Note: the PDK is modified. The flow below ran on ASAP7 with modified .lib files, in which the cells' delays, pin capacitances and power were randomly rescaled. The results are therefore not those of the original ASAP7. The other PDK files (.lef, .gds, wire RC) are unchanged.

## config.mk

```make
export PLATFORM = asap7
export DESIGN_NAME = muldiv_unit
export DESIGN_NICKNAME = d
export VERILOG_FILES = /design/src/rtl/muldiv_pkg.sv /design/src/rtl/muldiv_div_core.sv /design/src/rtl/muldiv_unit.sv
export SDC_FILE = /design/constraint.sdc
export NUM_CORES = 1
export LEC_CHECK = 0
export CAP_MARGIN = 20
export CORE_ASPECT_RATIO = 0.7
export CORE_UTILIZATION = 45
export CORNER = WC
export DETAILED_ROUTE_END_ITERATION = 12
export DONT_BUFFER_PORTS = 1
export GPL_ROUTABILITY_DRIVEN = 0
export GPL_TIMING_DRIVEN = 1
export SETUP_SLACK_MARGIN = 10.0
export SYNTH_ARGS = -nofsm -noshare
export SYNTH_HDL_FRONTEND = slang
export SYNTH_SLANG_ARGS = --single-unit
export WC_NLDM_LIB_FILES = /design/modified/asap7sc7p5t_AO_RVT_SS_nldm_211120.lib /design/modified/asap7sc7p5t_INVBUF_RVT_SS_nldm_220122.lib /design/modified/asap7sc7p5t_OA_RVT_SS_nldm_211120.lib /design/modified/asap7sc7p5t_SIMPLE_RVT_SS_nldm_211120.lib /design/modified/asap7sc7p5t_SEQ_RVT_SS_nldm_220123.lib
```

## constraint.sdc

```tcl
# times in ps, capacitances in fF
create_clock -name clk -period 4100 [get_ports clk]
set_clock_uncertainty 20 [all_clocks]
set_input_delay 820 -clock clk [delete_from_list [all_inputs] [get_ports clk]]
set_output_delay 820 -clock clk [all_outputs]
set_load 2 [all_outputs]
```

## src/rtl/muldiv_pkg.sv

```systemverilog
// rtl/muldiv_pkg.sv - shared op/state types and decode helpers for the multiply/divide unit
package muldiv_pkg;

  localparam logic [6:0] MULDIV_FUNCT7 = 7'b0000001;

  typedef enum logic [2:0] {
    OP_MUL    = 3'b000,
    OP_MULH   = 3'b001,
    OP_MULHSU = 3'b010,
    OP_MULHU  = 3'b011,
    OP_DIV    = 3'b100,
    OP_DIVU   = 3'b101,
    OP_REM    = 3'b110,
    OP_REMU   = 3'b111
  } muldiv_op_t;

  typedef enum logic [1:0] {
    ST_IDLE = 2'd0,
    ST_MUL  = 2'd1,
    ST_DIV  = 2'd2,
    ST_DONE = 2'd3
  } muldiv_state_t;

  function automatic logic op_is_div(muldiv_op_t op);
    return op inside {OP_DIV, OP_DIVU, OP_REM, OP_REMU};
  endfunction

  function automatic logic op_is_rem(muldiv_op_t op);
    return op inside {OP_REM, OP_REMU};
  endfunction

  // rs1 is treated as two's complement
  function automatic logic op_a_signed(muldiv_op_t op);
    return op inside {OP_MULH, OP_MULHSU, OP_DIV, OP_REM};
  endfunction

  // rs2 is treated as two's complement
  function automatic logic op_b_signed(muldiv_op_t op);
    return op inside {OP_MULH, OP_DIV, OP_REM};
  endfunction

endpackage

```

## src/rtl/muldiv_div_core.sv

```systemverilog
// rtl/muldiv_div_core.sv - unsigned restoring divider, one quotient bit per cycle
module muldiv_div_core
  import muldiv_pkg::*;
#(
  parameter int XLEN = 32
) (
  input  logic            clk,
  input  logic            reset,
  input  logic            start,
  input  logic [XLEN-1:0] dividend,
  input  logic [XLEN-1:0] divisor,
  output logic [XLEN-1:0] quotient,
  output logic [XLEN-1:0] remainder,
  output logic            done
);

  localparam int CNT_W = $clog2(XLEN) + 1;
  localparam logic [CNT_W-1:0] LAST = CNT_W'(XLEN - 1);

  logic [XLEN-1:0]  rem_q;
  logic [XLEN-1:0]  quo_q;
  logic [XLEN-1:0]  dvs_q;
  logic [CNT_W-1:0] cnt;
  logic             running;
  logic [XLEN:0]    r_sh;
  logic [XLEN:0]    diff;
  logic             fits;

  // One restoring step; quotient/remainder expose the post-step values so the
  // caller can capture the final answer on the same edge as the last step.
  always_comb begin
    r_sh      = {rem_q, quo_q[XLEN-1]};
    diff      = r_sh - {1'b0, dvs_q};
    fits      = !diff[XLEN];
    quotient  = {quo_q[XLEN-2:0], fits};
    remainder = fits ? diff[XLEN-1:0] : r_sh[XLEN-1:0];
    done      = running && (cnt == LAST);
  end

  // Load on start, then shift/subtract for exactly XLEN steps
  always_ff @(posedge clk) begin
    if (reset) begin
      rem_q   <= '0;
      quo_q   <= '0;
      dvs_q   <= '0;
      cnt     <= '0;
      running <= 1'b0;
    end else if (start) begin
      rem_q   <= '0;
      quo_q   <= dividend;
      dvs_q   <= divisor;
      cnt     <= '0;
      running <= 1'b1;
    end else if (running) begin
      rem_q <= remainder;
      quo_q <= quotient;
      if (cnt == LAST) begin
        cnt     <= '0;
        running <= 1'b0;
      end else begin
        cnt <= cnt + CNT_W'(1);
      end
    end
  end

endmodule

```

## src/rtl/muldiv_unit.sv

```systemverilog
// rtl/muldiv_unit.sv - RV M-extension multiply/divide unit; MULDIV_FAST_MUL_EN selects a single-cycle multiplier
module muldiv_unit
  import muldiv_pkg::*;
#(
  parameter int XLEN  = 32,
  parameter int TAG_W = 5
) (
  input  logic             clk,
  input  logic             reset,
  input  logic             in_valid,
  output logic             in_ready,
  input  logic [6:0]       funct7,
  input  logic [2:0]       funct3,
  input  logic [XLEN-1:0]  op_a,
  input  logic [XLEN-1:0]  op_b,
  input  logic [TAG_W-1:0] in_tag,
  output logic             out_valid,
  input  logic             out_ready,
  output logic [XLEN-1:0]  result,
  output logic [TAG_W-1:0] out_tag,
  output logic             illegal,
  input  logic             flush,
  output logic             busy
);

  localparam logic [XLEN-1:0] MOST_NEG = {1'b1, {(XLEN-1){1'b0}}};

  muldiv_state_t   state, state_nxt;
  muldiv_op_t      op_in, op_q;
  logic            accept;
  logic            legal_in, a_neg_in, b_neg_in;
  logic            div_zero_in, div_ovf_in, special_in;
  logic [XLEN-1:0] a_mag_in, b_mag_in, special_res;
  logic            a_neg_q, sgn_diff_q;
  logic            div_start, div_clear, div_done, mul_last;
  logic [XLEN-1:0] quo_raw, rem_raw, div_res, mul_res;

  assign op_in     = muldiv_op_t'(funct3);
  assign in_ready  = (state == ST_IDLE) && !flush && !reset;
  assign accept    = in_valid && in_ready;
  assign busy      = (state != ST_IDLE);
  assign out_valid = (state == ST_DONE);

  // Decode the offered op: magnitudes for the iterative paths, and the
  // cases that finish immediately (illegal, divide by zero, overflow)
  always_comb begin
    legal_in    = (funct7 == MULDIV_FUNCT7);
    a_neg_in    = op_a_signed(op_in) && op_a[XLEN-1];
    b_neg_in    = op_b_signed(op_in) && op_b[XLEN-1];
    a_mag_in    = a_neg_in ? -op_a : op_a;
    b_mag_in    = b_neg_in ? -op_b : op_b;
    div_zero_in = (op_b == '0);
    div_ovf_in  = ((op_in == OP_DIV) || (op_in == OP_REM)) && (op_a == MOST_NEG) && (op_b == '1);
    special_in  = !legal_in || (op_is_div(op_in) && (div_zero_in || div_ovf_in));
    special_res = '0;
    if (legal_in && div_zero_in) begin
      special_res = op_is_rem(op_in) ? op_a : '1;
    end else if (legal_in && div_ovf_in) begin
      special_res = op_is_rem(op_in) ? '0 : op_a;
    end
  end

  assign div_start = accept && !special_in && op_is_div(op_in);
  assign div_clear = reset || flush;

  // State register
  always_ff @(posedge clk) begin
    if (reset) begin
      state <= ST_IDLE;
    end else begin
      state <= state_nxt;
    end
  end

  // Next-state logic; flush wins over everything else
  always_comb begin
    state_nxt = state;
    if (flush) begin
      state_nxt = ST_IDLE;
    end else begin
      case (state)
        ST_IDLE: begin
          if (accept) begin
            if (special_in)             state_nxt = ST_DONE;
            else if (op_is_div(op_in))  state_nxt = ST_DIV;
            else                        state_nxt = ST_MUL;
          end
        end
        ST_MUL:  if (mul_last)  state_nxt = ST_DONE;
        ST_DIV:  if (div_done)  state_nxt = ST_DONE;
        ST_DONE: if (out_ready) state_nxt = ST_IDLE;
        default: state_nxt = ST_IDLE;
      endcase
    end
  end

  // Op and sign bookkeeping captured at accept, used for result sign fix-up
  always_ff @(posedge clk) begin
    if (reset) begin
      op_q       <= OP_MUL;
      a_neg_q    <= 1'b0;
      sgn_diff_q <= 1'b0;
    end else if (accept) begin
      op_q       <= op_in;
      a_neg_q    <= a_neg_in;
      sgn_diff_q <= a_neg_in ^ b_neg_in;
    end
  end

`ifdef MULDIV_FAST_MUL_EN
  logic [XLEN-1:0]   op_a_q, op_b_q;
  logic [2*XLEN+1:0] a_ext, b_ext, prod;

  assign mul_last = 1'b1;

  // Raw operands for the single-cycle multiplier
  always_ff @(posedge clk) begin
    if (reset) begin
      op_a_q <= '0;
      op_b_q <= '0;
    end else if (accept) begin
      op_a_q <= op_a;
      op_b_q <= op_b;
    end
  end

  // Full 2*XLEN+2 product of sign- or zero-extended operands
  always_comb begin
    a_ext   = {{(XLEN+2){op_a_signed(op_q) && op_a_q[XLEN-1]}}, op_a_q};
    b_ext   = {{(XLEN+2){op_b_signed(op_q) && op_b_q[XLEN-1]}}, op_b_q};
    prod    = a_ext * b_ext;
    mul_res = (op_q == OP_MUL) ? prod[XLEN-1:0] : prod[2*XLEN-1:XLEN];
  end
`else
  localparam int CNT_W = $clog2(XLEN) + 1;
  localparam logic [CNT_W-1:0] LAST = CNT_W'(XLEN - 1);

  logic [CNT_W-1:0]  cnt;
  logic [2*XLEN-1:0] acc, mcand, acc_nxt, prod;
  logic [XLEN-1:0]   mplier;

  assign mul_last = (cnt == LAST);

  // One shift-add step on magnitudes, then restore the product sign
  always_comb begin
    acc_nxt = mplier[0] ? (acc + mcand) : acc;
    prod    = sgn_diff_q ? -acc_nxt : acc_nxt;
    mul_res = (op_q == OP_MUL) ? prod[XLEN-1:0] : prod[2*XLEN-1:XLEN];
  end

  // Shift-add multiplier registers and iteration counter
  always_ff @(posedge clk) begin
    if (reset || flush) begin
      cnt    <= '0;
      acc    <= '0;
      mcand  <= '0;
      mplier <= '0;
    end else if (accept) begin
      cnt    <= '0;
      acc    <= '0;
      mcand  <= {{XLEN{1'b0}}, a_mag_in};
      mplier <= b_mag_in;
    end else if (state == ST_MUL) begin
      acc    <= acc_nxt;
      mcand  <= mcand << 1;
      mplier <= mplier >> 1;
      cnt    <= mul_last ? '0 : cnt + CNT_W'(1);
    end
  end
`endif

  muldiv_div_core #(
    .XLEN(XLEN)
  ) u_div_core (
    .clk       (clk),
    .reset     (div_clear),
    .start     (div_start),
    .dividend  (a_mag_in),
    .divisor   (b_mag_in),
    .quotient  (quo_raw),
    .remainder (rem_raw),
    .done      (div_done)
  );

  // Quotient takes the xor of operand signs, remainder the dividend sign
  always_comb begin
    if (op_is_rem(op_q)) begin
      div_res = a_neg_q ? -rem_raw : rem_raw;
    end else begin
      div_res = sgn_diff_q ? -quo_raw : quo_raw;
    end
  end

  // Result/tag/illegal capture; held steady for the whole DONE state
  always_ff @(posedge clk) begin
    if (reset) begin
      result  <= '0;
      out_tag <= '0;
      illegal <= 1'b0;
    end else if (accept) begin
      out_tag <= in_tag;
      illegal <= !legal_in;
      if (special_in) begin
        result <= special_res;
      end
    end else if (!flush && (state == ST_MUL) && mul_last) begin
      result <= mul_res;
    end else if (!flush && (state == ST_DIV) && div_done) begin
      result <= div_res;
    end
  end

endmodule

```

## asap7_excerpts/config.mk

```make
# Excerpt of asap7/config.mk
# The design's config.mk overrides what is set with ?=.
export DONT_USE_CELLS          = *x1p*_ASAP7* *xp*_ASAP7*
export DONT_USE_CELLS          += SDF* ICG*
export IO_PLACER_H             ?= M4
export IO_PLACER_V             ?= M5
export PLACE_DENSITY ?= 0.60
export MIN_ROUTING_LAYER       ?= M2
export MIN_CLK_ROUTING_LAYER   ?= M4
export MAX_ROUTING_LAYER       ?= M7
```

## asap7_excerpts/tech.lef

```lef
# Excerpt of asap7/lef/asap7_tech_1x_201209.lef
LAYER M2
  TYPE ROUTING ;
  DIRECTION HORIZONTAL ;
  WIDTH 0.018 ;
  PITCH 0.045 0.036 ;
END M2
LAYER M3
  TYPE ROUTING ;
  DIRECTION VERTICAL ;
  PITCH 0.036 ;
  WIDTH 0.018 ;
END M3
LAYER M4
  TYPE ROUTING ;
  DIRECTION HORIZONTAL ;
  PITCH 0.048 ;
  WIDTH 0.024 ;
END M4
LAYER M5
  TYPE ROUTING ;
  DIRECTION VERTICAL ;
  PITCH 0.048 ;
  WIDTH 0.024 ;
END M5
LAYER M6
  TYPE ROUTING ;
  DIRECTION HORIZONTAL ;
  PITCH 0.064 ;
  WIDTH 0.032 ;
END M6
LAYER M7
  TYPE ROUTING ;
  DIRECTION VERTICAL ;
  PITCH 0.064 ;
  WIDTH 0.032 ;
  TYPE ROUTING ;
  DIRECTION VERTICAL ;
END M7
# Excerpt of asap7/lef/asap7sc7p5t_28_R_1x_220121a.lef
SITE asap7sc7p5t
  CLASS CORE ;
  SIZE 0.054 BY 0.270 ;
END asap7sc7p5t
```

## asap7_excerpts/setRC.tcl

```tcl
# Excerpt of asap7/setRC.tcl
# Resistance in kohm and capacitance in fF, per um of wire. Final timing uses extracted values instead.
set_layer_rc -layer M2 -resistance 4.62311E-02 -capacitance 1.84542E-01
set_layer_rc -layer M3 -resistance 3.63251E-02 -capacitance 1.53955E-01
set_layer_rc -layer M4 -resistance 2.03083E-02 -capacitance 1.89434E-01
set_layer_rc -layer M5 -resistance 1.93005E-02 -capacitance 1.71593E-01
set_layer_rc -layer M6 -resistance 1.18619E-02 -capacitance 1.76146E-01
set_layer_rc -layer M7 -resistance 1.25311E-02 -capacitance 1.47030E-01
set_wire_rc -signal -resistance 3.23151E-02 -capacitance 1.73323E-01
set_wire_rc -clock -resistance 5.13971E-02 -capacitance 1.44549E-01
```

## asap7_excerpts/modified/cells.lib

```liberty
/* modified .lib: these are not the original PDK's values */
/* An excerpt, not the whole library; the values are the modified ones that the flow read. It holds,
   for a selection of cell families, the type with the most total area after synthesis (run 1). It
   also covers part of the worst setup path after layout (run 1). Delay tables are given for some
   arcs of that path, cut to the rows and columns near its slews and loads. Where several tables fit
   an arc's edges, the slowest sets its delay; tables that set no delay on this path are left out.
   The other tables are samples, cut to their first index points. All files have the units and
   conditions of the first. Everything else is left out. */
/* /design/modified/asap7sc7p5t_AO_RVT_SS_nldm_211120.lib (modified) */
library (asap7sc7p5t_AO_RVT_SS_nldm_211120) {
  delay_model : table_lookup;
  capacitive_load_unit (1,ff);
  leakage_power_unit : "1pW";
  time_unit : "1ps";
  voltage_unit : "1V";
  nom_voltage : 0.63;
  lu_table_template (delay_template_7x7_x1) {
    variable_1 : input_net_transition;
    variable_2 : total_output_net_capacitance;
  }
  cell (AO21x1_ASAP7_75t_R) {
    area : 0.08748;
    leakage_power () {
      value : 1420.06;
    }
    pin (Y) {
      direction : output;
      function : "(A1 * A2) + (B)";
    }
    pin (A1) {
      direction : input;
      capacitance : 0.452765;
      rise_capacitance : 0.452765;
      fall_capacitance : 0.446213;
    }
    pin (A2) {
      direction : input;
      capacitance : 0.464862;
      rise_capacitance : 0.464652;
      fall_capacitance : 0.464862;
    }
    pin (B) {
      direction : input;
      capacitance : 0.465644;
      rise_capacitance : 0.4623;
      fall_capacitance : 0.465644;
    }
  }
  cell (AO221x1_ASAP7_75t_R) {
    area : 0.1458;
    pin (Y) {
      direction : output;
      function : "(A1 * A2) + (B1 * B2) + (C)";
      timing () {
        related_pin : "C";
        timing_sense : positive_unate;
        timing_type : combinational;
        when : "(A1 * !A2 * B1 * !B2)";
        cell_fall (delay_template_7x7_x1) {
          index_1 ("10, 20, 40, 80, 160, 320");
          index_2 ("0.72, 1.44");
          values ( \
            "66.7862, 74.891", \
            "70.0038, 78.1055", \
            "76.4989, 84.5871", \
            "88.1428, 96.5134", \
            "104.096, 112.887", \
            "126.047, 135.606" \
          );
        }
      }
    }
    pin (A1) {
      direction : input;
      capacitance : 0.384696;
      rise_capacitance : 0.382201;
      fall_capacitance : 0.384696;
    }
    pin (A2) {
      direction : input;
      capacitance : 0.356108;
      rise_capacitance : 0.355308;
      fall_capacitance : 0.356108;
    }
    pin (B1) {
      direction : input;
      capacitance : 0.425617;
      rise_capacitance : 0.42552;
      fall_capacitance : 0.425617;
    }
    pin (B2) {
      direction : input;
      capacitance : 0.396934;
      rise_capacitance : 0.396934;
      fall_capacitance : 0.393334;
    }
    pin (C) {
      direction : input;
      capacitance : 0.394148;
      rise_capacitance : 0.39046;
      fall_capacitance : 0.394148;
    }
  }
}
/* /design/modified/asap7sc7p5t_INVBUF_RVT_SS_nldm_220122.lib (modified) */
library (asap7sc7p5t_INVBUF_RVT_SS_nldm_211120) {
  lu_table_template (delay_template_7x7_x1) {
    variable_1 : input_net_transition;
    variable_2 : total_output_net_capacitance;
  }
  power_lut_template (power_template_7x7_x1) {
    variable_1 : input_transition_time;
    variable_2 : total_output_net_capacitance;
  }
  cell (BUFx2_ASAP7_75t_R) {
    area : 0.0729;
    leakage_power () {
      value : 1037.25;
    }
    pin (Y) {
      direction : output;
      function : "A";
      internal_power () {
        related_pin : "A";
        rise_power (power_template_7x7_x1) {
          index_1 ("5, 10");
          index_2 ("1.44, 2.88, 5.76");
          values ( \
            "0.117763, 0.123127, 0.127325", \
            "0.116135, 0.121319, 0.125562" \
          );
        }
      }
    }
    pin (A) {
      direction : input;
      capacitance : 0.52676;
      rise_capacitance : 0.52676;
      fall_capacitance : 0.52663;
    }
  }
  cell (BUFx5_ASAP7_75t_R) {
    area : 0.11664;
    pin (Y) {
      direction : output;
      function : "A";
      timing () {
        related_pin : "A";
        timing_sense : positive_unate;
        timing_type : combinational;
        cell_fall (delay_template_7x7_x1) {
          index_1 ("20, 40, 80");
          index_2 ("23.04, 46.08, 92.16");
          values ( \
            "55.8483, 76.3603, 116.459", \
            "62.4142, 82.9477, 123.036", \
            "74.1972, 94.7102, 134.796" \
          );
        }
      }
    }
    pin (A) {
      direction : input;
      capacitance : 0.611015;
      rise_capacitance : 0.610969;
      fall_capacitance : 0.611015;
    }
  }
  cell (INVx1_ASAP7_75t_R) {
    area : 0.04374;
    leakage_power () {
      value : 502.082;
    }
    pin (Y) {
      direction : output;
      function : "!A";
      timing () {
        related_pin : "A";
        timing_sense : negative_unate;
        timing_type : combinational;
        cell_rise (delay_template_7x7_x1) {
          index_1 ("5, 10, 20");
          index_2 ("0.72, 1.44, 2.88");
          values ( \
            "9.33987, 13.7459, 22.446", \
            "11.0032, 15.4396, 24.1496", \
            "14.2974, 18.8271, 27.5567" \
          );
        }
      }
    }
    pin (A) {
      direction : input;
      capacitance : 0.538252;
      rise_capacitance : 0.538252;
      fall_capacitance : 0.537644;
    }
  }
}
/* /design/modified/asap7sc7p5t_OA_RVT_SS_nldm_211120.lib (modified) */
library (asap7sc7p5t_OA_RVT_SS_nldm_211120) {
  lu_table_template (delay_template_7x7_x1) {
    variable_1 : input_net_transition;
    variable_2 : total_output_net_capacitance;
  }
  cell (OA211x2_ASAP7_75t_R) {
    area : 0.11664;
    leakage_power () {
      value : 2334.51;
    }
    pin (Y) {
      direction : output;
      function : "(A1 * B * C) + (A2 * B * C)";
      timing () {
        related_pin : "A2";
        timing_sense : positive_unate;
        timing_type : combinational;
        cell_fall (delay_template_7x7_x1) {
          index_1 ("20, 40");
          index_2 ("1.44, 2.88");
          values ( \
            "65.566, 73.1925", \
            "72.8121, 80.438" \
          );
        }
      }
    }
    pin (A1) {
      direction : input;
      capacitance : 0.343914;
      rise_capacitance : 0.342041;
      fall_capacitance : 0.343914;
    }
    pin (A2) {
      direction : input;
      capacitance : 0.365866;
      rise_capacitance : 0.365866;
      fall_capacitance : 0.365524;
    }
    pin (B) {
      direction : input;
      capacitance : 0.277356;
      rise_capacitance : 0.277356;
      fall_capacitance : 0.273551;
    }
    pin (C) {
      direction : input;
      capacitance : 0.285119;
      rise_capacitance : 0.285119;
      fall_capacitance : 0.279884;
    }
  }
}
/* /design/modified/asap7sc7p5t_SIMPLE_RVT_SS_nldm_211120.lib (modified) */
library (asap7sc7p5t_SIMPLE_RVT_SS_nldm_211120) {
  lu_table_template (delay_template_7x7_x1) {
    variable_1 : input_net_transition;
    variable_2 : total_output_net_capacitance;
  }
  power_lut_template (power_template_7x7_x1) {
    variable_1 : input_transition_time;
    variable_2 : total_output_net_capacitance;
  }
  cell (AND2x2_ASAP7_75t_R) {
    area : 0.08748;
    leakage_power () {
      value : 1513.17;
    }
    pin (Y) {
      direction : output;
      function : "(A * B)";
      timing () {
        related_pin : "A";
        timing_sense : positive_unate;
        timing_type : combinational;
        cell_rise (delay_template_7x7_x1) {
          index_1 ("5, 10");
          index_2 ("1.44, 2.88");
          values ( \
            "22.382, 26.8698", \
            "23.5098, 27.9955" \
          );
        }
      }
    }
    pin (A) {
      direction : input;
      capacitance : 0.416171;
      rise_capacitance : 0.416171;
      fall_capacitance : 0.406553;
    }
    pin (B) {
      direction : input;
      capacitance : 0.456061;
      rise_capacitance : 0.455596;
      fall_capacitance : 0.456061;
    }
  }
  cell (MAJx2_ASAP7_75t_R) {
    area : 0.13122;
    leakage_power () {
      value : 2717.56;
    }
    pin (Y) {
      direction : output;
      function : "(A * B) + (A * C) + (B * C)";
      timing () {
        related_pin : "A";
        timing_sense : positive_unate;
        timing_type : combinational;
        cell_rise (delay_template_7x7_x1) {
          index_1 ("5, 10, 20");
          index_2 ("1.44, 2.88, 5.76");
          values ( \
            "26.6364, 31.5836, 40.1507", \
            "27.9177, 32.8511, 41.4286", \
            "30.6033, 35.5259, 44.0871" \
          );
        }
      }
    }
    pin (A) {
      direction : input;
      capacitance : 0.405792;
      rise_capacitance : 0.405584;
      fall_capacitance : 0.405792;
    }
    pin (B) {
      direction : input;
      capacitance : 0.763748;
      rise_capacitance : 0.757616;
      fall_capacitance : 0.763748;
    }
    pin (C) {
      direction : input;
      capacitance : 0.644313;
      rise_capacitance : 0.644313;
      fall_capacitance : 0.643067;
    }
  }
  cell (NAND2x1_ASAP7_75t_R) {
    area : 0.08748;
    leakage_power () {
      value : 887.313;
    }
    pin (Y) {
      direction : output;
      function : "(!A) + (!B)";
      timing () {
        related_pin : "A";
        timing_sense : negative_unate;
        timing_type : combinational;
        cell_rise (delay_template_7x7_x1) {
          index_1 ("5, 10, 20");
          index_2 ("0.72, 1.44, 2.88");
          values ( \
            "13.7375, 18.0935, 26.622", \
            "15.2465, 19.6399, 28.2037", \
            "18.4932, 22.8599, 31.424" \
          );
        }
      }
    }
    pin (A) {
      direction : input;
      capacitance : 0.980393;
      rise_capacitance : 0.980393;
      fall_capacitance : 0.945965;
    }
    pin (B) {
      direction : input;
      capacitance : 0.979911;
      rise_capacitance : 0.979813;
      fall_capacitance : 0.979911;
    }
  }
  cell (NOR2x1_ASAP7_75t_R) {
    area : 0.08748;
    leakage_power () {
      value : 825.043;
    }
    pin (Y) {
      direction : output;
      function : "(!A * !B)";
      timing () {
        related_pin : "A";
        timing_sense : negative_unate;
        timing_type : combinational;
        cell_rise (delay_template_7x7_x1) {
          index_1 ("5, 10");
          index_2 ("0.72, 1.44, 2.88");
          values ( \
            "17.4309, 23.2435, 34.7419", \
            "19.471, 25.3267, 36.8724" \
          );
        }
      }
    }
    pin (A) {
      direction : input;
      capacitance : 0.808576;
      rise_capacitance : 0.785259;
      fall_capacitance : 0.808576;
    }
    pin (B) {
      direction : input;
      capacitance : 0.821862;
      rise_capacitance : 0.821862;
      fall_capacitance : 0.820381;
    }
  }
  cell (OR2x2_ASAP7_75t_R) {
    area : 0.08748;
    pin (Y) {
      direction : output;
      function : "(A) + (B)";
      timing () {
        related_pin : "B";
        timing_sense : positive_unate;
        timing_type : combinational;
        cell_fall (delay_template_7x7_x1) {
          index_1 ("40, 80");
          index_2 ("1.44, 2.88, 5.76");
          values ( \
            "65.7529, 73.3345, 85.8406", \
            "80.1998, 88.1208, 101.037" \
          );
        }
      }
    }
    pin (A) {
      direction : input;
      capacitance : 0.482495;
      rise_capacitance : 0.473936;
      fall_capacitance : 0.482495;
    }
    pin (B) {
      direction : input;
      capacitance : 0.496557;
      rise_capacitance : 0.496557;
      fall_capacitance : 0.495531;
    }
  }
  cell (OR3x1_ASAP7_75t_R) {
    area : 0.08748;
    leakage_power () {
      value : 1021.48;
    }
    pin (Y) {
      direction : output;
      function : "(A) + (B) + (C)";
    }
    pin (A) {
      direction : input;
      capacitance : 0.560163;
      rise_capacitance : 0.560163;
      fall_capacitance : 0.559408;
    }
    pin (B) {
      direction : input;
      capacitance : 0.521121;
      rise_capacitance : 0.514395;
      fall_capacitance : 0.521121;
    }
    pin (C) {
      direction : input;
      capacitance : 0.521652;
      rise_capacitance : 0.51254;
      fall_capacitance : 0.521652;
    }
  }
  cell (OR4x1_ASAP7_75t_R) {
    area : 0.10206;
    pin (Y) {
      direction : output;
      function : "(A) + (B) + (C) + (D)";
      timing () {
        related_pin : "D";
        timing_sense : positive_unate;
        timing_type : combinational;
        cell_fall (delay_template_7x7_x1) {
          index_1 ("40, 80, 160");
          index_2 ("1.44, 2.88");
          values ( \
            "101.057, 115.784", \
            "109.179, 123.96", \
            "119.653, 135.096" \
          );
        }
      }
    }
    pin (A) {
      direction : input;
      capacitance : 0.565068;
      rise_capacitance : 0.565068;
      fall_capacitance : 0.562193;
    }
    pin (B) {
      direction : input;
      capacitance : 0.520078;
      rise_capacitance : 0.513551;
      fall_capacitance : 0.520078;
    }
    pin (C) {
      direction : input;
      capacitance : 0.51597;
      rise_capacitance : 0.507906;
      fall_capacitance : 0.51597;
    }
    pin (D) {
      direction : input;
      capacitance : 0.535445;
      rise_capacitance : 0.525597;
      fall_capacitance : 0.535445;
    }
  }
  cell (XNOR2x2_ASAP7_75t_R) {
    area : 0.16038;
    leakage_power () {
      value : 1869.58;
    }
    pin (Y) {
      direction : output;
      function : "(A * B) + (!A * !B)";
      timing () {
        related_pin : "A";
        timing_sense : positive_unate;
        timing_type : combinational;
        when : "B";
        cell_rise (delay_template_7x7_x1) {
          index_1 ("5, 10");
          index_2 ("1.44, 2.88, 5.76");
          values ( \
            "25.4585, 30.1568, 38.2748", \
            "26.515, 31.215, 39.3338" \
          );
        }
      }
      internal_power () {
        related_pin : "B";
        when : "!A";
        rise_power (power_template_7x7_x1) {
          index_1 ("5, 10, 20");
          index_2 ("1.44, 2.88, 5.76");
          values ( \
            "0.421292, 0.427302, 0.433121", \
            "0.417437, 0.423321, 0.429162", \
            "0.413634, 0.419552, 0.425422" \
          );
        }
      }
    }
    pin (A) {
      direction : input;
      capacitance : 0.839038;
      rise_capacitance : 0.838281;
      fall_capacitance : 0.839038;
    }
    pin (B) {
      direction : input;
      capacitance : 0.798676;
      rise_capacitance : 0.798676;
      fall_capacitance : 0.719493;
    }
  }
}
/* /design/modified/asap7sc7p5t_SEQ_RVT_SS_nldm_220123.lib (modified) */
library (asap7sc7p5t_SEQ_RVT_SS_nldm_220123) {
  lu_table_template (delay_template_7x7) {
    variable_1 : input_net_transition;
    variable_2 : total_output_net_capacitance;
  }
  power_lut_template (passive_power_template_7x1) {
    variable_1 : input_transition_time;
  }
  cell (DFFHQNx1_ASAP7_75t_R) {
    area : 0.2916;
    leakage_power () {
      value : 2140.8;
    }
    pin (QN) {
      direction : output;
      function : "IQN";
      timing () {
        related_pin : "CLK";
        timing_sense : non_unate;
        timing_type : rising_edge;
        cell_rise (delay_template_7x7) {
          index_1 ("5, 10, 20");
          index_2 ("0.72, 1.44, 2.88");
          values ( \
            "86.1169, 95.6684, 111.309", \
            "88.3756, 97.9206, 113.568", \
            "92.9759, 102.515, 118.156" \
          );
        }
      }
    }
    pin (CLK) {
      direction : input;
      capacitance : 0.379642;
      rise_capacitance : 0.379582;
      fall_capacitance : 0.379642;
      internal_power () {
        when : "(!D * !QN)";
        fall_power (passive_power_template_7x1) {
          index_1 ("5, 10");
          values ( \
            "0.324937, 0.323423" \
          );
        }
      }
    }
    pin (D) {
      direction : input;
      capacitance : 0.446017;
      rise_capacitance : 0.446017;
      fall_capacitance : 0.440858;
    }
    ff (IQN,IQNN) {
      clocked_on : "CLK";
      next_state : "!D";
    }
  }
}
```

(results with the modified .lib)
; Cells and area after synthesis (run 1), for the excerpt's cell types
[synth_cell_usage]
columns = cell, count, area_um2
row1 = DFFHQNx1, 314, 91.562
row2 = XNOR2x2, 242, 38.812
row3 = BUFx2, 502, 36.596
row4 = NAND2x1, 408, 35.692
row5 = OA211x2, 299, 34.875
row6 = AO21x1, 319, 27.906
row7 = AND2x2, 269, 23.532
row8 = NOR2x1, 175, 15.309
row9 = OR3x1, 149, 13.035
row10 = INVx1, 255, 11.154
row11 = OR2x2, 104, 9.098
row12 = AO221x1, 56, 8.165
row13 = OR4x1, 61, 6.226
row14 = MAJx2, 46, 6.036
row15 = other types (25), 1196, 149.299
row16 = total, 4395, 507.297

; Cell delays on the worst setup path of the routed design (run 1)
; Extracted parasitics: loads include the wires, and delays are computed at the effective capacitance, not at the whole load.
[layout_path_start]
path_kind = input -> register
input_arrival_ps = 820.0
[layout_arcs]
columns = cell, arc, edge_in_out, input_wire_delay_ps, input_transition_ps, load_cap_fF, arc_delay_ps, out_arrival_ps
row1 = OR5x1, E to Y, fall to fall, 0.4, 1.2, 1.74, 115.5, 935.9
row2 = OR4x1, C to Y, fall to fall, 0.1, 54.8, 2.83, 117.5, 1053.5
row3 = OR5x1, E to Y, fall to fall, 0.5, 65.5, 2.72, 141.5, 1195.5
row4 = OR2x2, B to Y, fall to fall, 0.6, 70.4, 2.76, 83.8, 1279.9
row5 = OR3x1, C to Y, fall to fall, 0.2, 37.6, 2.49, 89.8, 1369.9
row6 = OR5x1, E to Y, fall to fall, 0.2, 54.1, 2.30, 134.8, 1505.0
row7 = OR4x1, D to Y, fall to fall, 0.1, 64.0, 2.22, 113.8, 1618.9
row8 = OR5x1, E to Y, fall to fall, 0.2, 56.8, 3.13, 143.9, 1763.0
row9 = OA21x2, A1 to Y, fall to fall, 0.8, 76.7, 2.01, 67.3, 1831.1
row10 = OA21x2, A2 to Y, fall to fall, 0.1, 28.0, 0.54, 49.3, 1880.5
row11 = AO21x2, B to Y, fall to fall, 0.0, 16.7, 5.94, 81.0, 1961.5
row12 = BUFx5, A to Y, fall to fall, 1.3, 60.5, 50.17, 73.3, 2036.2
row13 = AO221x1, C to Y, fall to fall, 34.2, 151.7, 0.53, 100.1, 2170.5
row14 = AO21x1, B to Y, fall to fall, 0.0, 29.3, 0.61, 53.1, 2223.6
row15 = AO221x1, C to Y, fall to fall, 0.0, 20.8, 0.42, 66.9, 2290.5
row16 = OA211x2, A2 to Y, fall to fall, 0.0, 24.4, 0.51, 62.2, 2352.8
[layout_capture]
arrival_ps = 2352.8
required_ps = 4183.4
path_slack_ps = 1830.7

(results with the modified .lib)
==> impl_table.tex, run 1 <==
\begin{tabular}{lr}
\hline
Metric & Value \\
\hline
\multicolumn{2}{l}{\textbf{CTS}} \\
Register clock-pin slew on the reported worst setup and hold paths & 21 ps \\
Clock buffers created by TritonCTS & 20 \\
Total setup buffers inserted after CTS & 0 \\
Root cell of the clock tree & BUFx8 \\
CTS tree & done \\
Longest Clk Path Bufs & 3 \\
Cts-stage hold buffer count & 0 \\
Depth of the CTS H-tree & 1 \\
Later-pin clock latency in the skew report & 122 ps \\
Number of sinks on the clock net & roughly 310 \\
Post-CTS resize count & 0 \\
\multicolumn{2}{l}{\textbf{Timing}} \\
Setup repair after global routing missed its margin & false \\
Final sum of negative setup slack & 0 ps \\
Final clock period utilization by the worst path & 0.553 \\
Post-route minimum period & between 2000 and 2500 ps \\
Hold WS & $\sim$75 ps \\
Total of endpoints with negative setup slack in the final report & 0 \\
Worst Tran Pin Value & 289 ps \\
Final Max Slew Viols & 0 \\
Final hold viol count & 0 \\
Fmax & $\sim$0.44 GHz \\
Worst max-slew margin expressed relative to the limit & 0.0982 \\
\multicolumn{2}{l}{\textbf{Logic synthesis}} \\
Post-synthesis adder-cell area fraction & 0.0127 \\
Warning count from the yosys run & 1 \\
Top cell type's share of synthesized area & 0.180 \\
Mapped Area & 507 um2 \\
Synth area leaders & DFFHQNx1 (18\%), XNOR2x2 (7.7\%), BUFx2 (7.2\%) \\
Most used standard cell by instance count after synthesis & BUFx2 \\
Register bit count reported by yosys & 314 \\
Share of synthesized area occupied by flip-flops and latches & 0.180 \\
Post-synthesis net count & 4,481 \\
Instance count of the mapped netlist & 4,395 \\
Largest family of logic cells by synthesized area & compound AO/OA/AOI/OAI gates \\
Post-synth top area cell & DFFHQNx1 \\
Dominant synthesized flop cell & DFFHQNx1 \\
Mean cell area of the mapped netlist & 0.115 um2 \\
Simple logic cell fraction of the synthesized area & 0.293 \\
Post-synth ARST share & 0 \\
Commonest cells in the synthesized netlist & BUFx2 (502), NAND2x1 (408), AO21x1 (319) \\
XOR/XNOR share of the synthesized area & 0.112 \\
Compound-gate portion of the synthesized area & 0.308 \\
Number of distinct library cells after synthesis & 39 \\
\multicolumn{2}{l}{\textbf{Critical path}} \\
Crit path kind & in2reg \\
Largest fanout on the critical path & just under 60 \\
Kind of start point of the critical path & input port \\
Required time of the worst setup path & 4183 ps \\
Arrival @ worst endpoint & 2353 ps \\
Reg2Reg Setup Slack & 2617 ps \\
Endpoint kind of the worst setup timing path & flop \\
\multicolumn{2}{l}{\textbf{Pwr}} \\
Power density relative to cell area & 300 mW/mm2 \\
P\_leak & approximately 5700 nW \\
Total power & 0.000147 W \\
Peak supply drop & 272 uV \\
\multicolumn{2}{l}{\textbf{Outcome}} \\
Outcome & finished, final reports clean \\
\multicolumn{2}{l}{\textbf{Floorplan}} \\
I/O pin count & 125 \\
Number of rows in the core area & 103 \\
DIE AREA & 0.00127 mm2 \\
Core area & 0.00111 mm2 \\
Die Ht & roughly 30 um \\
Die outline width & 42.1 um \\
Starting utilization of the core area & 0.455 \\
\multicolumn{2}{l}{\textbf{Global route}} \\
M3 usage in global routing & 0.216 \\
Vias in the first global route & 32,400 \\
Global Route M4 Usage & 0.0733 \\
First-pass GRT wire length & 21,500 um \\
Global routing usage summed across all routing layers & 0.139 \\
Gr ovfl total & 0 \\
Largest net degree at the start of global routing & approximately 120 \\
GRT M2 Usage & 0.381 \\
Busiest metal layer after global routing & M2 \\
\multicolumn{2}{l}{\textbf{Final layout}} \\
Layout area overhead & -3.26\% \\
N\_diodes & 0 \\
Fraction of layout cells with a size suffix above 1 & 0.369 \\
Number of nets in the final layout & 4,039 \\
\multicolumn{2}{l}{\textbf{Routing}} \\
Post-route DRC violation count & 0 \\
Via Count & 41,100 \\
M4 routed WL & about 2600 um \\
Iteration count of the initial detailed-routing pass & 5 \\
Average wire length per cell after detail routing & 3.67 um \\
Antenna-violating nets left & 0 \\
DR iter-0 viols & 1,096 \\
Total Routed Length & 15,500 um \\
Length of routed wiring on M2 & around 6600 um \\
Post-DR vias/cell & roughly 9.7 \\
Length of routed M3 wiring & 5870 um \\
\multicolumn{2}{l}{\textbf{Placement}} \\
Placed wire-length estimate after detailed placement & 12,200 um \\
Count of buffers from port buffering & 0 \\
\multicolumn{2}{l}{\textbf{Job}} \\
Max\_cap viols & 0 \\
\multicolumn{2}{l}{\textbf{Worst hold path}} \\
Type of the tightest min-delay check & reg2reg \\
\hline
\end{tabular}
## worst max-delay path, stage by stage
cell and delay, ps:
OR5x1 115, OR4x1 118, OR5x1 141, OR2x2 84, OR3x1 90, OR5x1 135, OR4x1 114, OR5x1 144
OA21x2 67, OA21x2 49, AO21x2 81, BUFx5 73, AO221x1 100, AO21x1 53, AO221x1 67, OA211x2 62
## per-layer routing
| metal | part of all wire | up-vias |
|---|---|---|
| M1 | - | 14600 |
| M2 | 0.43 | 22900 |
| M3 | 0.38 | 3363 |
| M4 | 0.17 | 201 |
| M5 | 0.024 | 2 |
| M6 | 0 | 0 |
| M7 | 0 | - |
## sequential cells by signal (all words and copies together) (netlist names), 6 cells and up
signal / count
acc: 64
cnt: 6
mcand: 64
mplier: 32
result: 32
u_div_core.cnt: 6
u_div_core.dvs_q: 32
u_div_core.quo_q: 32
u_div_core.rem_q: 32
## kinds of logic (layout without fill, tap and decap cells)
kind of cell | Yosys count | count (layout)
compound gates | 1317 | 1317
xor+xnor | 355 | 355
fa+ha+maj | 48 | 48
buf+inv | 757 | 329
flops | 314 | 314
simple gates | 1604 | 1604
## power by group
group	switching [W]	internal, W	total [W]	leakage, nW
Combinational	0.0000168	0.0000153	0.0000371	5030
Clock	0.0000278	0.0000257	0.0000536	96.5
Sequential	0.00000270	0.0000534	0.0000566	546
Total	0.0000473	0.0000944	0.000147	5670
## layout by cell type, fill, tap and decap left out, types with 31 or more instances in the layout
master,n
OR2x2,104
OA211x2,299
AND4x1,130
NAND2x1,408
INVx1,252
AO32x1,45
NOR2x1,175
MAJx2,46
AND3x1,201
AO22x1,32
AO211x2,31
DFFHQNx1,309
AOI211x1,41
AND2x2,269
AOI21x1,65
XNOR2x2,242
OR4x1,61
AO21x1,318
OAI21x1,102
XOR2x2,113
AO221x1,56
OR3x1,149
OA21x2,215
AND5x1,37
## final timing paths
kind                              start                      end  depth (start not counted)
hold reg to reg     cnt[5]$_SDFFE_PP0P_      cnt[5]$_SDFFE_PP0P_                          2
hold / removal      cnt[5]$_SDFFE_PP0P_      cnt[5]$_SDFFE_PP0P_                          2
setup / recovery                op_a[4]  result[30]$_SDFFE_PP0P_                         16
setup reg to reg  mcand[4]$_SDFFE_PP0P_  result[22]$_SDFFE_PP0P_                         15
## final cells by class
class                      instances  area (um2)
clock buffer                      28        7.23
clock inverter                     8        1.88
fill                            5653         624
inverter                         255        11.2
multi-input combinational       3324         368
sequential                       314        91.7
tap                              258        7.52
timing repair buffer              38        3.22
## metrics by stage
stage / instance area [um2] / instances / setup slack (ps) / util
4_1_cts: 491 / 4225 / 1867 / 0.440
6_report: 491 / 4225 / 1831 / 0.440
5_1_grt: 491 / 4225 / 1825 / 0.440
3_5_place_dp: 482 / 4189 / 1745 / 0.432
3_3_place_gp: 482 / 4189 / 1765 / 0.432
2_1_floorplan: 507 / 4395 / 1918 / -
Power figures use the tool's default switching activity.
==> inputs of run 2 (changes only) <==
clock period = 2050 ps   (was 4100 ps; I/O delays follow)
(results with the modified .lib)
==> impl_table.tex, run 2 (synthesis results as in run 1) <==
\begin{tabular}{lr}
\hline
Metric & Value \\
\hline
\multicolumn{2}{l}{\textbf{Outcome}} \\
Outcome & finished, final reports clean \\
\multicolumn{2}{l}{\textbf{Critical path}} \\
Largest fanout on the critical path & 22 (-62\%) \\
Arrival @ worst endpoint & 1892 ps (-461 ps) \\
Critical Path Max Stage Delay & 140 ps (-4 ps) \\
Kind of start point of the critical path & input port \\
Required time of the worst setup path & 2135 ps (-2049 ps) \\
Instance count on the critical path & 15 (-1) \\
Count of buffer and inverter cells on the critical path & 0 (-1) \\
Endpoint kind of the worst setup timing path & flop \\
Most common cell type on the critical path & OR5x1 \\
Cell-by-cell listing of the critical path & OR5x1 > OR4x1 > OR5x1 > OR2x2 > OR3x1 > OR5x1 > OR4x1 > OR5x1 > OA21x2 > OA21x2 > AO21x2 > AO221x1 > AO21x1 > AO221x1 > OA211x2 \\
R2R depth & 15 (unchanged) \\
Worst path top cell family by delay & simple AND/OR/NAND/NOR gates \\
Crit path kind & in2reg \\
Cell with the largest stage delay on the worst path & OR5x1 \\
\multicolumn{2}{l}{\textbf{CTS}} \\
CTS tree & done \\
Clock buffers created by TritonCTS & 20 (unchanged) \\
Cts-stage hold buffer count & 0 (unchanged) \\
Register clock-pin slew on the reported worst setup and hold paths & 20 ps (about the same) \\
Later-pin clock latency in the skew report & 124 ps (+2 ps) \\
Longest Clk Path Bufs & 3 (unchanged) \\
Post-CTS resize count & 0 (unchanged) \\
Number of sinks on the clock net & 314 (unchanged) \\
Root cell of the clock tree & BUFx8 \\
Total setup buffers inserted after CTS & 0 (unchanged) \\
Depth of the CTS H-tree & 1 (unchanged) \\
\multicolumn{2}{l}{\textbf{Timing}} \\
Fmax & between 0.5 and 0.6 GHz \\
Final clock period utilization by the worst path & 0.881 \\
Worst Tran Pin Value & 283 ps (-5.36 ps) \\
Final Max Slew Viols & 0 (unchanged) \\
Worst max-slew margin expressed relative to the limit & 0.115 (+0.0168) \\
Total of endpoints with negative setup slack in the final report & 0 (unchanged) \\
Setup repair after global routing missed its margin & false \\
Post-route minimum period & about 1800 ps \\
Final hold viol count & 0 (unchanged) \\
Final sum of negative setup slack & 0 ps (unchanged) \\
\multicolumn{2}{l}{\textbf{Worst hold path}} \\
Number of cells on the worst hold path & 2 (unchanged) \\
Type of the tightest min-delay check & reg2reg \\
\multicolumn{2}{l}{\textbf{Routing}} \\
Via Count & 41,100 (+0.051\%) \\
Total Routed Length & 15,600 um (+0.37\%) \\
DR iter-0 viols & 1,078 (-1.6\%) \\
Post-route DRC violation count & 0 (unchanged) \\
Antenna-violating nets left & 0 (unchanged) \\
Iteration count of the initial detailed-routing pass & 5 (unchanged) \\
Post-DR vias/cell & 9.72 (about the same) \\
Average wire length per cell after detail routing & 3.68 um (+0.33\%) \\
\multicolumn{2}{l}{\textbf{Pwr}} \\
Internal Dissipation & 0.000192 W (+100\%) \\
Power share of the combinational group & 0.237 (-0.015) \\
Peak supply drop & 583 uV (+110\%) \\
Sw power & 0.0000956 W (+100\%) \\
Seq pwr share & 0.383 (-0.002) \\
P\_leak & 5680 nW (+0.11\%) \\
Power density relative to cell area & 598 mW/mm2 (+99\%) \\
Fraction of power spent switching nets & 0.326 (+0.00513) \\
Share of power burned in the clock network & 0.379 (+0.015) \\
\multicolumn{2}{l}{\textbf{Global route}} \\
GRT M2 Usage & 0.388 (+0.00667) \\
Largest net degree at the start of global routing & 105 (-13\%) \\
Global routing usage summed across all routing layers & 0.141 (+0.00135) \\
Global Route M4 Usage & 0.0704 (-0.00290) \\
Gr ovfl total & 0 (unchanged) \\
Vias in the first global route & 32,500 (+0.35\%) \\
M3 usage in global routing & 0.216 (+0.000469) \\
First-pass GRT wire length & 21,600 um (+0.84\%) \\
Busiest metal layer after global routing & M2 \\
\multicolumn{2}{l}{\textbf{Job}} \\
Max\_cap viols & 0 (unchanged) \\
\multicolumn{2}{l}{\textbf{Final layout}} \\
Layout area overhead & -3.31\% (about the same) \\
N\_diodes & 0 (unchanged) \\
Number of nets in the final layout & 4,041 (+0.050\%) \\
Total area of multi-input combinational cells & 368 um2 (unchanged) \\
Number of inserted filler cells in the final layout & 5,860 (+3.7\%) \\
Fraction of layout cells with a size suffix above 1 & 0.369 (about the same) \\
Final standard cell area without fillers & 491 um2 (about the same) \\
Commonest non-fill, non-tap cells in the layout & NAND2x1 (408), AO21x1 (318), DFFHQNx1 (309), OA211x2 (299), AND2x2 (269) \\
Most frequent standard cell in the layout excluding fill and tap cells & NAND2x1 \\
Leading registers by flop count & acc x64, mcand x64 \\
Combined flip-flop and latch cell area & 91.7 um2 (unchanged) \\
\multicolumn{2}{l}{\textbf{Floorplan}} \\
Die outline width & 42.1 um (unchanged) \\
Die Ht & 30.1 um (unchanged) \\
I/O pin count & 125 (unchanged) \\
Starting utilization of the core area & 0.455 (unchanged) \\
Number of rows in the core area & 103 (unchanged) \\
Core area & 0.00111 mm2 (unchanged) \\
DIE AREA & 0.00127 mm2 (unchanged) \\
\multicolumn{2}{l}{\textbf{Placement}} \\
Count of buffers from port buffering & 0 (unchanged) \\
Placed wire-length estimate after detailed placement & 12,200 um (+0.19\%) \\
Cell area after placement & 482 um2 (about the same) \\
\hline
\end{tabular}
[run 2: changes by cell type in the layout (fill, tap and decap cells not counted), sizes merged]
cell	delta
INV	+7
CKINVDC	-4
BUF	-1
[run 2: per-layer routing]
metal / wire length, um / up-vias
M7: 0 / -
M6: 2 / 0
M5: 442 / 4
M4: 2700 / 253
M3: 5830 / 3504
M2: 6580 / 22700
M1: - / 14600
[run 2: worst paths after layout]
path,to,start,slack [ps]
max,result[30]$_SDFFE_PP0P_,op_a[4],243
min,cnt[5]$_SDFFE_PP0P_,cnt[5]$_SDFFE_PP0P_,75
max reg2reg,result[22]$_SDFFE_PP0P_,mcand[4]$_SDFFE_PP0P_,577
min reg2reg,cnt[5]$_SDFFE_PP0P_,cnt[5]$_SDFFE_PP0P_,75
[run 2: tightest hold or removal path, stage by stage, from the launching register on]
cell	delay (ps)
DFFHQNx1	88
INVx1	15
AND3x1	18
[run 2: stage by stage]
step | total power (W) | hold slack, ps | util | setup slack (ps) | cells
floorplan | 0.000176 | 72.1 | - | 278 | 4395
global placement | 0.000184 | 75.1 | 0.432 | 169 | 4191
detailed placement | 0.000184 | 75.1 | 0.432 | 153 | 4191
CTS | 0.000292 | 75.7 | 0.440 | 269 | 4227
global route | 0.000300 | 79.5 | 0.440 | 235 | 4227
finish | 0.000293 | 75.2 | 0.440 | 243 | 4227
[run 2: final cells by class]
type,instances,share of cell area
clock buffer,25,0.0153
clock inverter,11,0.00244
sequential,314,0.187
multi-input combinational,3324,0.750
inverter,255,0.0229
timing repair buffer,40,0.00684
tap,258,0.0153
[run 2: power groups by stage]
| stage | logic, W | clock network, W | registers [W] |
|---|---|---|---|
| finish | 0.0000696 | 0.000111 | 0.000112 |
| global route | 0.0000718 | 0.000115 | 0.000113 |
| CTS | 0.0000685 | 0.000111 | 0.000113 |
| detailed placement | 0.0000682 | 0 | 0.000116 |
| global placement | 0.0000682 | 0 | 0.000116 |
| floorplan | 0.0000629 | 0 | 0.000113 |
==> inputs of run 3 (changes only) <==
CAP_MARGIN = 40   (was 20)
clock period = 2340 ps   (was 2050 ps; I/O delays follow)
(results with the modified .lib)
==> impl_table.tex, run 3 (synthesis results as in run 1) <==
\begin{tabular}{lr}
\hline
Metric & Value \\
\hline
\multicolumn{2}{l}{\textbf{Outcome}} \\
Outcome & finished, final reports clean \\
\multicolumn{2}{l}{\textbf{Routing}} \\
Total Routed Length & 15,600 um (+0.30\%) \\
Post-DR vias/cell & 9.74 (+0.25\%) \\
Length of routed M3 wiring & 5900 um (+1.2\%) \\
Length of routed wiring on M2 & 6820 um (+3.6\%) \\
Via Count & 41,200 (+0.21\%) \\
Average wire length per cell after detail routing & 3.69 um (+0.34\%) \\
M4 routed WL & 2520 um (-6.6\%) \\
DR iter-0 viols & 1,182 (+9.6\%) \\
Iteration count of the initial detailed-routing pass & 4 (-1) \\
Antenna-violating nets left & 0 (unchanged) \\
Post-route DRC violation count & 0 (unchanged) \\
\multicolumn{2}{l}{\textbf{Pwr}} \\
Total power & 0.000258 W (-12\%) \\
Power density relative to cell area & 526 mW/mm2 (-12\%) \\
Peak supply drop & 391 uV (-33\%) \\
P\_leak & 5690 nW (about the same) \\
\multicolumn{2}{l}{\textbf{CTS}} \\
Register clock-pin slew on the reported worst setup and hold paths & 22 ps (+2 ps) \\
Clock buffers created by TritonCTS & 20 (unchanged) \\
Total setup buffers inserted after CTS & 0 (unchanged) \\
Cts-stage hold buffer count & 0 (unchanged) \\
Number of sinks on the clock net & 314 (unchanged) \\
Post-CTS resize count & 0 (unchanged) \\
Longest Clk Path Bufs & 3 (unchanged) \\
Root cell of the clock tree & BUFx8 \\
Depth of the CTS H-tree & 1 (unchanged) \\
CTS tree & done \\
Later-pin clock latency in the skew report & 124 ps (about the same) \\
\multicolumn{2}{l}{\textbf{Global route}} \\
Largest net degree at the start of global routing & 105 (unchanged) \\
Vias in the first global route & 32,200 (-0.79\%) \\
First-pass GRT wire length & 21,600 um (-0.21\%) \\
Gr ovfl total & 0 (unchanged) \\
Global routing usage summed across all routing layers & 0.141 (-0.000163) \\
\multicolumn{2}{l}{\textbf{Final layout}} \\
Util after Layout & 0.441 (+0.000693) \\
Number of nets in the final layout & 4,040 (-0.025\%) \\
Commonest non-fill, non-tap cells in the layout & NAND2x1 (408), AO21x1 (318), DFFHQNx1 (309), OA211x2 (299), AND2x2 (269) \\
Number of inserted filler cells in the final layout & 5,703 (-2.7\%) \\
Fraction of layout cells with a size suffix above 1 & 0.369 (about the same) \\
Leading registers by flop count & acc x64, mcand x64 \\
N\_diodes & 0 (unchanged) \\
Most frequent standard cell in the layout excluding fill and tap cells & NAND2x1 \\
Layout area overhead & -3.16\% \\
\multicolumn{2}{l}{\textbf{Placement}} \\
Count of buffers from port buffering & 0 (unchanged) \\
Placed wire-length estimate after detailed placement & 12,300 um (+0.96\%) \\
\multicolumn{2}{l}{\textbf{Critical path}} \\
Endpoint kind of the worst setup timing path & flop \\
Kind of start point of the critical path & input port \\
Required time of the worst setup path & 2425 ps (+290 ps) \\
Arrival @ worst endpoint & 1976 ps (+85 ps) \\
Largest fanout on the critical path & 43 (+95\%) \\
Crit path kind & in2reg \\
\multicolumn{2}{l}{\textbf{Floorplan}} \\
Number of rows in the core area & 103 (unchanged) \\
Die Ht & 30.1 um (unchanged) \\
Starting utilization of the core area & 0.455 (unchanged) \\
I/O pin count & 125 (unchanged) \\
Die outline width & 42.1 um (unchanged) \\
Core area & 0.00111 mm2 (unchanged) \\
DIE AREA & 0.00127 mm2 (unchanged) \\
\multicolumn{2}{l}{\textbf{Worst hold path}} \\
Type of the tightest min-delay check & reg2reg \\
\multicolumn{2}{l}{\textbf{Timing}} \\
Worst max-slew margin expressed relative to the limit & 0.162 (+0.0471) \\
Fmax & between 0.5 and 0.6 GHz \\
Post-route minimum period & 1892 ps \\
Setup repair after global routing missed its margin & false \\
Final hold viol count & 0 (unchanged) \\
Final clock period utilization by the worst path & 0.808 \\
Final Max Slew Viols & 0 (unchanged) \\
Total of endpoints with negative setup slack in the final report & 0 (unchanged) \\
Final sum of negative setup slack & 0 ps (unchanged) \\
Worst Tran Pin Value & 268 ps (-15.1 ps) \\
\multicolumn{2}{l}{\textbf{Job}} \\
Max\_cap viols & 0 (unchanged) \\
\hline
\end{tabular}
-- run 3: cell types whose count changed in the layout (fill, tap and decap cells not counted), sizes merged --
cell     delta
CKINVDC     +3
BUF         -1
INV         -4
-- run 3: critical path: stages --
cell and delay (ps):
OR5x1 117, OR4x1 116, OR5x1 140, OR2x2 84, OR3x1 88, OR5x1 133
OR4x1 115, OR5x1 144, OA21x2 67, OA21x2 49, AO21x2 124, BUFx5 101
AO221x1 93, AO21x1 52, OA211x2 60
-- run 3: cell type report --
class	instances	area (um2)	share of cell area
multi-input cells	3324	368	0.749
flip-flops and latches	314	91.7	0.187
clock buffers	25	7.46	0.0152
repair buffers	39	3.35	0.00683
clock inverters	10	2.03	0.00413
inverters	255	11.2	0.0229
well taps	258	7.52	0.0153
-- run 3: path summary, 6_finish.rpt --
check / startpoint / to / slack [ps] / cells after the start
worst max-delay path: op_a[4] / result[25]$_SDFFE_PP0P_ / 448 / 15
worst min-delay path: cnt[5]$_SDFFE_PP0P_ / cnt[5]$_SDFFE_PP0P_ / 76 / 2
worst max register to register: acc[2]$_SDFFE_PP0P_ / result[22]$_SDFFE_PP0P_ / 847 / 15
worst min register to register: cnt[5]$_SDFFE_PP0P_ / cnt[5]$_SDFFE_PP0P_ / 76 / 2
-- run 3: stage by stage --
stage                     hold WS (ps)  area, um2  std cells  setup WS [ps]
final                             75.6        491       4225            448
after global routing              78.6        491       4225            440
after CTS                         76.1        491       4225            477
after detailed placement          75.7        482       4190            358
after global placement            74.9        482       4190            368
after floorplan                   72.1        507       4395            510
-- run 3: where the power goes --
| group | switching (W) | internal [W] | leakage (nW) |
|---|---|---|---|
| sequential | 0.00000481 | 0.0000934 | 546 |
| combinational | 0.0000294 | 0.0000267 | 5030 |
| clock | 0.0000501 | 0.0000483 | 105 |
| total | 0.0000843 | 0.000168 | 5690 |
-- run 3: metal layers --
metal	up-vias	part of all wire	global-route usage
M6	0	0.00026	0
M7	-	0	0
M2	23100	0.44	0.392
M4	215	0.16	0.0674
M5	10	0.023	0.0196
M3	3222	0.38	0.218
M1	14600	-	-
